--- config.mk ---
export PLATFORM = ihp-sg13g2
export DESIGN_NAME = decode_stage
export DESIGN_NICKNAME = d
export VERILOG_FILES = /design/src/rtl/decode_stage.sv
export SDC_FILE = /design/constraint.sdc
export NUM_CORES = 1
export LEC_CHECK = 0
export ABC_AREA = 1
export BUFFER_PORTS_ARGS = -buffer_cell sg13g2_buf_2
export CAP_MARGIN = 20
export CORE_ASPECT_RATIO = 1.2
export CORE_MARGIN = 24
export CORE_UTILIZATION = 30
export CTS_CLUSTER_DIAMETER = 200
export DETAILED_ROUTE_END_ITERATION = 7
export PLACE_DENSITY = 0.49
export SLEW_MARGIN = 30
export SYNTH_ARGS = -nofsm -noshare
export SYNTH_HDL_FRONTEND = slang
export SYNTH_SLANG_ARGS = --single-unit
--- constraint.sdc ---
create_clock -name clk -period 7.3 [get_ports clk]
set_clock_uncertainty 0.15 [all_clocks]
set_input_delay 1.825 -clock clk [delete_from_list [all_inputs] [get_ports clk]]
set_output_delay 1.825 -clock clk [all_outputs]
set_load 0.05 [all_outputs]
--- src/rtl/decode_stage.sv ---
// -----------------------------------------------------------------------------
// decode_stage
//
// Registered, handshaked LEGv8 instruction decoder placed between fetch and
// register read. Each accepted instruction is classified into a format
// (R/I/D/B/CB/IW or illegal). The stage extracts the register numbers and
// produces a sign- or zero-extended immediate. A main output register plus
// one skid register keep in_ready registered, so in_ready has no
// combinational path from out_ready.
//
// Ports:
//   clk, rst              clock, asynchronous active-high reset
//   flush                 drop every held entry and any instruction offered now
//   in_valid / in_ready   upstream handshake (in_ready is a flop output)
//   instruction           raw instruction word
//   out_valid / out_ready downstream handshake
//   opcode, fmt           instruction[31:21], format code (7 = illegal)
//   rd_num, rn_num,       register fields [4:0], [9:5], [20:16]
//   rm_num
//   shamt, hw             R-format shift amount, IW half-word select (else 0)
//   imm                   extended immediate (not scaled)
//   illegal_cnt           saturating count of accepted illegal instructions
// -----------------------------------------------------------------------------
module decode_stage #(
    parameter int INSTR_LEN = 32,
    parameter int DATA_LEN  = 64,
    parameter int CNT_W     = 16
) (
    input  logic                 clk,
    input  logic                 rst,
    input  logic                 flush,
    input  logic                 in_valid,
    output logic                 in_ready,
    input  logic [INSTR_LEN-1:0] instruction,
    output logic                 out_valid,
    input  logic                 out_ready,
    output logic [10:0]          opcode,
    output logic [2:0]           fmt,
    output logic [4:0]           rd_num,
    output logic [4:0]           rn_num,
    output logic [4:0]           rm_num,
    output logic [5:0]           shamt,
    output logic [1:0]           hw,
    output logic [DATA_LEN-1:0]  imm,
    output logic [CNT_W-1:0]     illegal_cnt
);

    localparam logic [2:0] FMT_R   = 3'd0;
    localparam logic [2:0] FMT_I   = 3'd1;
    localparam logic [2:0] FMT_D   = 3'd2;
    localparam logic [2:0] FMT_B   = 3'd3;
    localparam logic [2:0] FMT_CB  = 3'd4;
    localparam logic [2:0] FMT_IW  = 3'd5;
    localparam logic [2:0] FMT_ILL = 3'd7;

    typedef struct packed {
        logic [10:0]         opcode;
        logic [2:0]          fmt;
        logic [4:0]          rd;
        logic [4:0]          rn;
        logic [4:0]          rm;
        logic [5:0]          shamt;
        logic [1:0]          hw;
        logic [DATA_LEN-1:0] imm;
    } dec_t;

    dec_t             dec_in;
    dec_t             main_q, main_d;
    dec_t             skid_q, skid_d;
    logic             main_valid_q, main_valid_d;
    logic             skid_valid_q, skid_valid_d;
    logic             in_ready_q;
    logic [CNT_W-1:0] cnt_q, cnt_d;
    logic [10:0]      op;
    logic             accept;

    // -------------------------------------------------------------------------
    // Combinational decode of the word currently offered on the input.
    // -------------------------------------------------------------------------
    assign op = instruction[31:21];

    always_comb begin
        // NOTE: every field gets a default before the priority chain; a path
        // that leaves a combinational variable unassigned would infer a latch.
        dec_in        = '0;
        dec_in.opcode = op;
        dec_in.rd     = instruction[4:0];
        dec_in.rn     = instruction[9:5];
        dec_in.rm     = instruction[20:16];
        dec_in.fmt    = FMT_ILL;

        if (op inside {11'h458, 11'h658, 11'h450, 11'h550, 11'h69B, 11'h69A}) begin
            dec_in.fmt   = FMT_R;
            dec_in.shamt = instruction[15:10];
        end else if (op[10:1] inside {10'h244, 10'h344}) begin
            dec_in.fmt = FMT_I;
            dec_in.imm = {{(DATA_LEN-12){1'b0}}, instruction[21:10]};
        end else if (op inside {11'h7C2, 11'h7C0}) begin
            dec_in.fmt = FMT_D;
            dec_in.imm = {{(DATA_LEN-9){instruction[20]}}, instruction[20:12]};
        end else if (op[10:5] == 6'h05) begin
            dec_in.fmt = FMT_B;
            dec_in.imm = {{(DATA_LEN-26){instruction[25]}}, instruction[25:0]};
        end else if (op[10:3] inside {8'hB4, 8'hB5}) begin
            dec_in.fmt = FMT_CB;
            dec_in.imm = {{(DATA_LEN-19){instruction[23]}}, instruction[23:5]};
        end else if (op[10:2] == 9'h1A5) begin
            dec_in.fmt = FMT_IW;
            dec_in.hw  = instruction[22:21];
            dec_in.imm = {{(DATA_LEN-16){1'b0}}, instruction[20:5]};
        end
    end

    // -------------------------------------------------------------------------
    // Handshake and skid control.
    // -------------------------------------------------------------------------
    // Flush takes priority over accept: an instruction offered during a flush
    // is neither stored nor counted.
    assign accept = in_valid && in_ready_q && !flush;

    always_comb begin
        main_d       = main_q;
        skid_d       = skid_q;
        main_valid_d = main_valid_q;
        skid_valid_d = skid_valid_q;

        if (flush) begin
            main_valid_d = 1'b0;
            skid_valid_d = 1'b0;
        end else if (main_valid_q && !out_ready) begin
            // Main is stalled and must not change; park the newcomer in skid.
            // Accept is only possible here when skid is empty.
            if (accept) begin
                skid_d       = dec_in;
                skid_valid_d = 1'b1;
            end
        end else if (skid_valid_q) begin
            // Main is empty or draining: the older skid entry goes first.
            // in_ready is low while skid is full, so nothing arrives now.
            main_d       = skid_q;
            main_valid_d = 1'b1;
            skid_valid_d = 1'b0;
        end else if (accept) begin
            main_d       = dec_in;
            main_valid_d = 1'b1;
        end else begin
            main_valid_d = 1'b0;
        end
    end

    always_comb begin
        cnt_d = cnt_q;
        if (accept && (dec_in.fmt == FMT_ILL) && (cnt_q != {CNT_W{1'b1}})) begin
            cnt_d = cnt_q + CNT_W'(1);
        end
    end

    // -------------------------------------------------------------------------
    // State registers.
    // -------------------------------------------------------------------------
    always_ff @(posedge clk or posedge rst) begin
        if (rst) begin
            // NOTE: the data registers are reset as well as the valid flags,
            // because the decoded fields are visible on the outputs and must
            // read as zero after reset.
            main_q       <= '0;
            skid_q       <= '0;
            main_valid_q <= 1'b0;
            skid_valid_q <= 1'b0;
            in_ready_q   <= 1'b1;
            cnt_q        <= '0;
        end else begin
            main_q       <= main_d;
            skid_q       <= skid_d;
            main_valid_q <= main_valid_d;
            skid_valid_q <= skid_valid_d;
            // Registered copy of "skid will be empty next cycle".
            in_ready_q   <= ~skid_valid_d;
            cnt_q        <= cnt_d;
        end
    end

    // -------------------------------------------------------------------------
    // Outputs come straight from the main register, so they hold while stalled.
    // -------------------------------------------------------------------------
    assign in_ready    = in_ready_q;
    assign out_valid   = main_valid_q;
    assign opcode      = main_q.opcode;
    assign fmt         = main_q.fmt;
    assign rd_num      = main_q.rd;
    assign rn_num      = main_q.rn;
    assign rm_num      = main_q.rm;
    assign shamt       = main_q.shamt;
    assign hw          = main_q.hw;
    assign imm         = main_q.imm;
    assign illegal_cnt = cnt_q;

endmodule

==> impl_metrics.ini, run 1 <==
[run_status]
status = complete, but fails checks
violations = max-fanout violations

[critical_path]
crit_arrival_ns = 3.65
rrSetupSlack_ns = 5.09
worstPathCellList = buf_2, inv_1, nor4_1, nand3_1, nor3_1, nor3_1, nand3_1, inv_1, nand2_2, buf_1, nand2_2, nand2_2
crit_buf_inv = 4
path_class = in2reg
path_max_fanout = 8
cpLargestDelayFamily = simple AND/OR/NAND/NOR gates
start_kind = input port
required_ns = 7.41
slowest_delay_ns = 0.37
cp_common_cell = nand2_2
crit_path_top_delay_cell = nor3_1
end_kind = flip-flop

[grt]
overflow = 0
grt_pass1_vias = 6280
grt_pass1_wl_mm = 46.8
antenna_found_initial = 0
grt_start_max_net_pins = 17
groute.usage.overall = 0.0634

[routing]
metal4_length_um = 613
highest_layer = Metal5
wl_metal3_mm = 14.0
via_per_inst = 5.84
routed_wl_mm = 31.6
vias = 5967
wire_per_inst_um = 30.9
drc = 0
drtAntennaViolNets = 0
drt_iter0_drc = 271
wl_metal2_mm = 16.9
first_pass_iters = 4

[sta]
fmax_mhz = 282
finalCriticalPeriod_ns = 3.55
worst_pin_slew_ns = 0.436
rsz0062_at_grt = false
setup_viol = 0
tns_ns = 0
period_share = 0.486
drv_fanout = 1
slew-limit-headroom = 0.826
hold_viol = 0
drv_slew = 0
whs_ns = 0.136

[synth]
synth_warnings = 1
synth_area_leaders = dfrbpq_1, nand2_1, mux2_1
syn_area_mm2 = 0.0130
synth_top_area_share = 0.545
yosysSeqAreaShare = 0.545
ys_types = 27
yosys.area.top_type = dfrbpq_1
syn_area_per_cell_um2 = 16.3
syn_inst = 798
synth_nets = 835
synth-seq-cells = 145

[cells_and_area]
layout_commonest_cell = buf_2
fin_nets = 1046
num-fill-cells = 2724
final_cells = 1022
drive_gt1_frac = 0.226
mostFrequentLayoutCells = buf_2, nand2_1, dfrbpq_1
diodes = 0
synthToLayoutAreaGrowth_pct = 22.9

[cts]
cts.reportedPaths.clkPinSlew_ns = 0.02
clock-sinks = 145
cts_buffers = 49
cts_root_buf = buf_8
cts_tree = built
post_cts_resized = 0
cts_setup_buffers = 0
htreeDepth = 5
cts_hold_buffers = 0
clockBufferDepth = 3
clock_latency_ns = 0.38

[die]
rows = 59
boundaryPins = 156
initial_core_util = 0.308
die_w_um = 238
die_h_um = 276
dieArea_mm2 = 0.0659
core-area_mm2 = 0.0424
nWellTaps = 0

[power]
vdd_drop_max_v = 0.00297
powerDensity_mw_per_mm2 = 164
p_leak_nw = 1740

[placed_design]
portBuffers = 155
routabilityCongestion = 0.569
dp_hpwl_mm = 25.4
placedCellCount = 958

[run]
maxCapViolations = 0

[worst_hold_path]
min_path_type = reg2reg
## cell usage after synthesis
cell,number
buf_1,75
a21o_1,4
buf_4,1
nor3_2,4
mux2_1,56
inv_1,88
a221oi_1,1
buf_8,2
nor4_2,1
xor2_1,2
nand3_1,32
nand2b_1,1
nand2_2,22
and2_1,3
nor2_1,23
nor2b_1,2
or2_1,1
nor4_1,5
o21ai_1,72
nor3_1,8
nand2_1,147
xnor2_1,6
a21oi_1,48
buf_2,3
a22oi_1,40
nand4_1,6
dfrbpq_1,145
## path summary, 6_finish.rpt
kind / end / from / cells past startpoint
worst max-delay path: illegal_cnt[4]$_DFFE_PP0P_ / instruction[31] / 12
worst min-delay path: skid_q[93]$_DFFE_PP0P_ / skid_q[93]$_DFFE_PP0P_ / 2
worst max register to register: illegal_cnt[4]$_DFFE_PP0P_ / illegal_cnt[0]$_DFFE_PP0P_ / 11
max in group asynchronous: skid_q[15]$_DFFE_PP0P_ / rst / 6
worst min register to register: skid_q[93]$_DFFE_PP0P_ / skid_q[93]$_DFFE_PP0P_ / 2
min in group asynchronous: skid_q[78]$_DFFE_PP0P_ / rst / 2
## cells by family (layout without fill, tap and decap cells)
logic type,count (synthesis),count (layout),share of synthesized area
and+or+nand+nor,255,255,0.162
buffers and inverters,169,393,0.0853
AOI/OAI and AO/OA,165,165,0.122
DFF,145,145,0.545
muxes,56,56,0.0779
xor gates and xnor gates,8,8,0.00890
## worst reg2reg max path: cells and delay by family, from the launching register on
| kind | cells | stage delay (ns) |
|---|---|---|
| simple gates | 9 | 1.34 |
| flops | 1 | 0.24 |
| buf+inv | 2 | 0.36 |
## metal layers
layer,GRT usage,vias up
Metal1,-,3173
Metal2,0.160,2714
Metal3,0.0996,73
Metal4,0,7
Metal5,0,-
## registers in the layout, summed over array words and instances, names as in the netlist
register and flops:
in_ready 1, rm_num 5, rn_num 5, hw 2, illegal_cnt 16, rd_num 5
out_valid 1, opcode 11, skid_q 63, skid_valid_q 1, fmt 3, imm 26
shamt 6
## cell type report
cell class / instances / area, um^2 / share of cell area
Inverter: 88 / 479 / 0.0299
Timing Repair Buffer: 241 / 2030 / 0.127
Clock buffer: 49 / 1500 / 0.0939
Sequential cell: 145 / 7100 / 0.443
Multi-Input combinational cell: 484 / 4830 / 0.301
Clock inverter: 15 / 81.6 / 0.00509
## where the power goes
group	switching [mW]	internal (mW)
clock network	0.287	0.655
registers	0.0466	1.23
logic	0.291	0.122
## per-stage QoR
step	util	worst slack, ns	power (mW)	instance area, um^2
6_report	0.378	3.75	2.63	16000
5_1_grt	0.378	3.61	2.73	16000
4_1_cts	0.378	3.73	2.65	16000
3_5_place_dp	0.341	3.32	1.70	14400
3_3_place_gp	0.341	3.25	1.70	14400
2_1_floorplan	-	2.64	1.58	13000
(Power assumes the default switching activity.)
==> run 2, diff against run 1 <==
--- a/config.mk
+++ b/config.mk
@@ -5,7 +5,7 @@
 export SDC_FILE = /design/constraint.sdc
 export NUM_CORES = 1
 export LEC_CHECK = 0
-export ABC_AREA = 1
+export ABC_AREA = 0
 export BUFFER_PORTS_ARGS = -buffer_cell sg13g2_buf_2
 export CAP_MARGIN = 20
 export CORE_ASPECT_RATIO = 1.2
@@ -13,7 +13,7 @@
 export CORE_UTILIZATION = 30
 export CTS_CLUSTER_DIAMETER = 200
 export DETAILED_ROUTE_END_ITERATION = 7
-export PLACE_DENSITY = 0.49
+export PLACE_DENSITY = 0.51
 export SLEW_MARGIN = 30
 export SYNTH_ARGS = -nofsm -noshare
 export SYNTH_HDL_FRONTEND = slang
==> constraint.sdc (replaced) <==
create_clock -name clk -period 3.1 [get_ports clk]
set_clock_uncertainty 0.15 [all_clocks]
set_input_delay 0.775 -clock clk [delete_from_list [all_inputs] [get_ports clk]]
set_output_delay 0.775 -clock clk [all_outputs]
set_load 0.05 [all_outputs]
==> run 2 against run 1 <==
Effect of this change: the run still ends with max-fanout violations unresolved; via count increased by 1.5%; critical endpoint is now imm[42]; register-to-register slack worse by 3.7 ns; clock-buffer cell count is the same; utilization decreased by 0.34 points; routed wire length up 3.6%; sequential share of layout area rose by 0.51 points; area after synthesis is 0.57% lower; largest cell class unchanged; hold slack got worse by 0.0068 ns; clock power rose by 140%; final area decreased by 1.1%.
==> impl_metrics.ini, run 2 <==
[cells_and_area]
layout_commonest_cell = buf_2
final_area_mm2 = 0.0158
diodes = 0
drive_gt1_frac = 0.223
num-fill-cells = 2682
postLayoutCoreUtil = 0.375
fin_nets = 1001
mostFrequentLayoutCells = buf_2, dfrbpq_1, nand2_1
largest_reg_flops = 63
regMostFlops = skid_q
synthToLayoutAreaGrowth_pct = 22.2

[sta]
tns_ns = 0
setup_viol = 0
hold_viol = 0
drv_fanout = 1
fmax_mhz = 460
slew-limit-headroom = 0.851
worst_pin_slew_ns = 0.374
finalCriticalPeriod_ns = 2.17
rsz0062_at_grt = false
period_share = 0.701
drv_slew = 0

[routing]
drt_iter0_drc = 309
drc = 0
vias = 6054
routed_wl_mm = 32.7
wl_metal2_mm = 18.0
via_per_inst = 6.20
drtAntennaViolNets = 0
first_pass_iters = 4
wire_per_inst_um = 33.5
metal4_length_um = 716
wl_metal3_mm = 14.0

[synth]
yosys.area.top_type = dfrbpq_1
synth_nets = 794
syn_area_mm2 = 0.0130
synth.most_common_cell = dfrbpq_1
ys_types = 32
synth-seq-cells = 145
synthFlopType = dfrbpq_1
synth_top_area_share = 0.548
synth_area_leaders = dfrbpq_1, o21ai_1, nand2_1
synth_warnings = 1
yosysSeqAreaShare = 0.548
syn_inst = 757
syn_area_per_cell_um2 = 17.1
synthTopCellsByCount = dfrbpq_1, nand2_1, o21ai_1, buf_1, a21oi_1

[grt]
overflow = 0
grt_pass1_vias = 6294
gr-usage-metal3 = 0.100
use_metal4 = 0.00111
antenna_found_initial = 0
busiest_layer = Metal2
metal2_usage = 0.168
grt_start_max_net_pins = 17
grt_pass1_wl_mm = 48.4
groute.usage.overall = 0.0656

[run_status]
status = complete, but fails checks
violations = max-fanout violations

[power]
p_leak_nw = 1750
vdd_drop_max_v = 0.00511
powerDensity_mw_per_mm2 = 362

[die]
boundaryPins = 156
initial_core_util = 0.307
nWellTaps = 0
core-area_mm2 = 0.0423
die_w_um = 238
die_h_um = 276
rows = 59
dieArea_mm2 = 0.0656

[critical_path]
path_max_fanout = 8
required_ns = 2.17
crit_arrival_ns = 1.25
start_kind = flip-flop
path_class = reg2out
end_kind = primary output

[worst_hold_path]
min_path_type = reg2reg

[cts]
cts.reportedPaths.clkPinSlew_ns = 0.03
cts_setup_buffers = 0
cts_buffers = 49
htreeDepth = 5
clock-sinks = 145
clockBufferDepth = 3
clock_latency_ns = 0.37
cts_hold_buffers = 0
cts_tree = built
post_cts_resized = 0
cts_root_buf = buf_8

[placed_design]
routabilityCongestion = 0.511
portBuffers = 155
dp_hpwl_mm = 25.7
placed_area_mm2 = 0.0143

[run]
maxCapViolations = 0
[run 2: logic make-up after synthesis]
logic type,count (synthesis),synth area share
simple gates,241,0.161
compound gates,206,0.157
flops,145,0.548
buf+inv,120,0.0747
mux,31,0.0435
xor+xnor,14,0.0157
[run 2: power by group]
| part | switching (mW) | internal [mW] | total [mW] |
|---|---|---|---|
| combinational | 0.430 | 0.190 | 0.620 |
| sequential | 0.0802 | 2.80 | 2.88 |
| clock | 0.687 | 1.54 | 2.23 |
| total | 1.20 | 4.53 | 5.73 |
[run 2: layer usage]
metal,share of wire,up-vias
Metal5,0.00012,-
Metal4,0.022,2
Metal1,-,3114
Metal2,0.55,2840
Metal3,0.43,98
[run 2: worst paths after layout]
kind | end | slack (ns) | startpoint | cells after the start
worst max-delay path | imm[42] | 0.93 | imm[62]$_DFFE_PP0P_ | 4
worst min-delay path | rm_num[1]$_DFFE_PP0P_ | 0.13 | rm_num[1]$_DFFE_PP0P_ | 2
worst max register to register | illegal_cnt[13]$_DFFE_PP0P_ | 1.42 | illegal_cnt[1]$_DFFE_PP0P_ | 5
worst min register to register | rm_num[1]$_DFFE_PP0P_ | 0.13 | rm_num[1]$_DFFE_PP0P_ | 2
max in group asynchronous | rn_num[4]$_DFFE_PP0P_ | 1.49 | rst | 5
min in group asynchronous | opcode[4]$_DFFE_PP0P_ | 0.57 | rst | 2
[run 2: metrics by stage]
| step | hold slack, ns | cells | setup slack, ns | total power [mW] |
|---|---|---|---|---|
| 6_report | 0.130 | 977 | 0.928 | 5.73 |
| 5_1_grt | 0.142 | 977 | 0.811 | 5.92 |
| 4_1_cts | 0.134 | 977 | 0.907 | 5.76 |
| 3_5_place_dp | 0.126 | 913 | 0.648 | 3.52 |
| 3_3_place_gp | 0.121 | 913 | 0.716 | 3.52 |
| 2_1_floorplan | 0.111 | 757 | 0.705 | 3.31 |
[run 2: worst max-delay path, cell delays in order (launching register included)]
cell and delay (ns):
dfrbpq_1 0.22, buf_1 0.16, buf_1 0.16, buf_1 0.16, buf_2 0.18
[run 2: final cells by class]
| cell class | instances | area (um^2) | area share |
|---|---|---|---|
| inverters | 24 | 132 | 0.00836 |
| clock buffers | 49 | 1500 | 0.0949 |
| repair buffers | 252 | 2120 | 0.134 |
| multi-input cells | 492 | 4900 | 0.309 |
| flip-flops and latches | 145 | 7100 | 0.448 |
| clock inverters | 15 | 81.6 | 0.00515 |
==> run 3, diff against run 2 <==
==> constraint.sdc (replaced) <==
create_clock -name clk -period 1.8 [get_ports clk]
set_clock_uncertainty 0.15 [all_clocks]
set_input_delay 0.45 -clock clk [delete_from_list [all_inputs] [get_ports clk]]
set_output_delay 0.45 -clock clk [all_outputs]
set_load 0.05 [all_outputs]
==> run 3 against run 2 <==
Effect of this change: the run still ends with max-fanout violations unresolved; worst setup slack worse by 0.83 ns; sequential share of layout area down 2.0 points; die area unchanged.
==> impl_metrics.ini, run 3 (synthesis results as in run 2) <==
[cells_and_area]
mostFrequentLayoutCells = buf_2, dfrbpq_1, nand2_1
multiInputGateArea_mm2 = 0.00490
diodes = 0
seq_area_mm2 = 0.00710
largest_reg_flops = 63
layout_commonest_cell = buf_2
postLayoutCoreUtil = 0.393
synthToLayoutAreaGrowth_pct = 28.0
regMostFlops = skid_q
drive_gt1_frac = 0.255
fin_nets = 1060
num-fill-cells = 2696

[cts]
clock-sinks = 145
clock_latency_ns = 0.37
cts_buffers = 49
cts_setup_buffers = 0
cts.reportedPaths.clkPinSlew_ns = 0.03
cts_tree = built
clockBufferDepth = 3
cts_root_buf = buf_8
htreeDepth = 5

[routing]
wl_metal3_mm = 14.0
vias = 6159
drt_iter0_drc = 332
via_per_inst = 5.94
routed_wl_mm = 32.9
wire_per_inst_um = 31.7
first_pass_iters = 5
drc = 0
metal4_length_um = 829
drtAntennaViolNets = 0
wl_metal2_mm = 18.0

[critical_path]
end_kind = primary output
path_class = reg2out
path_max_fanout = 8
required_ns = 1.20
crit_arrival_ns = 1.10
start_kind = flip-flop

[grt]
overflow = 0
groute.usage.overall = 0.0657
grt_start_max_net_pins = 17
grt_pass1_wl_mm = 48.6
antenna_found_initial = 0
grt_pass1_vias = 6382

[power]
powerDensity_mw_per_mm2 = 596
p_leak_nw = 1710
finalPower_mw = 9.90
vdd_drop_max_v = 0.00780

[die]
boundaryPins = 156
rows = 59
core-area_mm2 = 0.0423
nWellTaps = 0
die_w_um = 238
initial_core_util = 0.307
dieArea_mm2 = 0.0656
die_h_um = 276

[run]
maxCapViolations = 0

[sta]
setup_viol = 0
hold_viol = 0
period_share = 0.943
slew-limit-headroom = 0.865
tns_ns = 0
finalCriticalPeriod_ns = 1.70
setup_slack_ns = 0.102
worst_pin_slew_ns = 0.339
drv_slew = 0
drv_fanout = 1
whs_ns = 0.0802
fmax_mhz = 589

[placed_design]
portBuffers = 155
routabilityCongestion = 0.510
dp_hpwl_mm = 26.2
pre_cts_ws_ns = -0.187

[run_status]
violations = max-fanout violations
status = complete, but fails checks

[worst_hold_path]
min_path_type = in2reg
run 3: critical path, stage by stage (launching register included):
cell and delay, ns:
dfrbpq_1 0.20, buf_2 0.12, buf_2 0.12, buf_2 0.12
buf_2 0.16
run 3: final cells by class:
class | instances | share of cell area
flip-flops and latches | 145 | 0.428
inverters | 24 | 0.00820
repair buffers | 311 | 0.173
multi-input cells | 492 | 0.295
clock inverters | 15 | 0.00492
clock buffers | 49 | 0.0906
run 3: where the power goes:
| part | internal [mW] | switching, mW |
|---|---|---|
| Sequential | 4.81 | 0.140 |
| Combinational | 0.360 | 0.743 |
| Clock | 2.66 | 1.18 |
run 3: layer usage:
layer,global-route usage,vias up,part of all wire
Metal5,0,-,0.000030
Metal4,0.00111,2,0.025
Metal3,0.101,109,0.43
Metal2,0.167,2804,0.55
Metal1,-,3244,-
run 3: path summary, 6_finish.rpt:
check	end	from	cells past startpoint	slack, ns
min reg2reg	rd_num[3]$_DFFE_PP0P_	rd_num[3]$_DFFE_PP0P_	2	0.13
max reg2reg	illegal_cnt[13]$_DFFE_PP0P_	illegal_cnt[1]$_DFFE_PP0P_	5	0.31
max	imm[58]	imm[62]$_DFFE_PP0P_	4	0.10
min	out_valid$_DFFE_PP0P_	flush	2	0.08
max in group asynchronous	skid_q[22]$_DFFE_PP0P_	rst	4	0.84
min in group asynchronous	illegal_cnt[0]$_DFFE_PP0P_	rst	2	0.17
run 3: timing repair:
action                     4_1_cts  5_1_grt
gates resized for setup          0        4
setup endpoints to repair        2        8
hold buffers                     0        0
run 3: per-stage QoR:
step / instances / instance area [um^2]
floorplan: 757 / 13000
global placement: 971 / 15000
detailed placement: 972 / 15000
CTS: 1036 / 16600
global route: 1036 / 16600
finish: 1036 / 16600
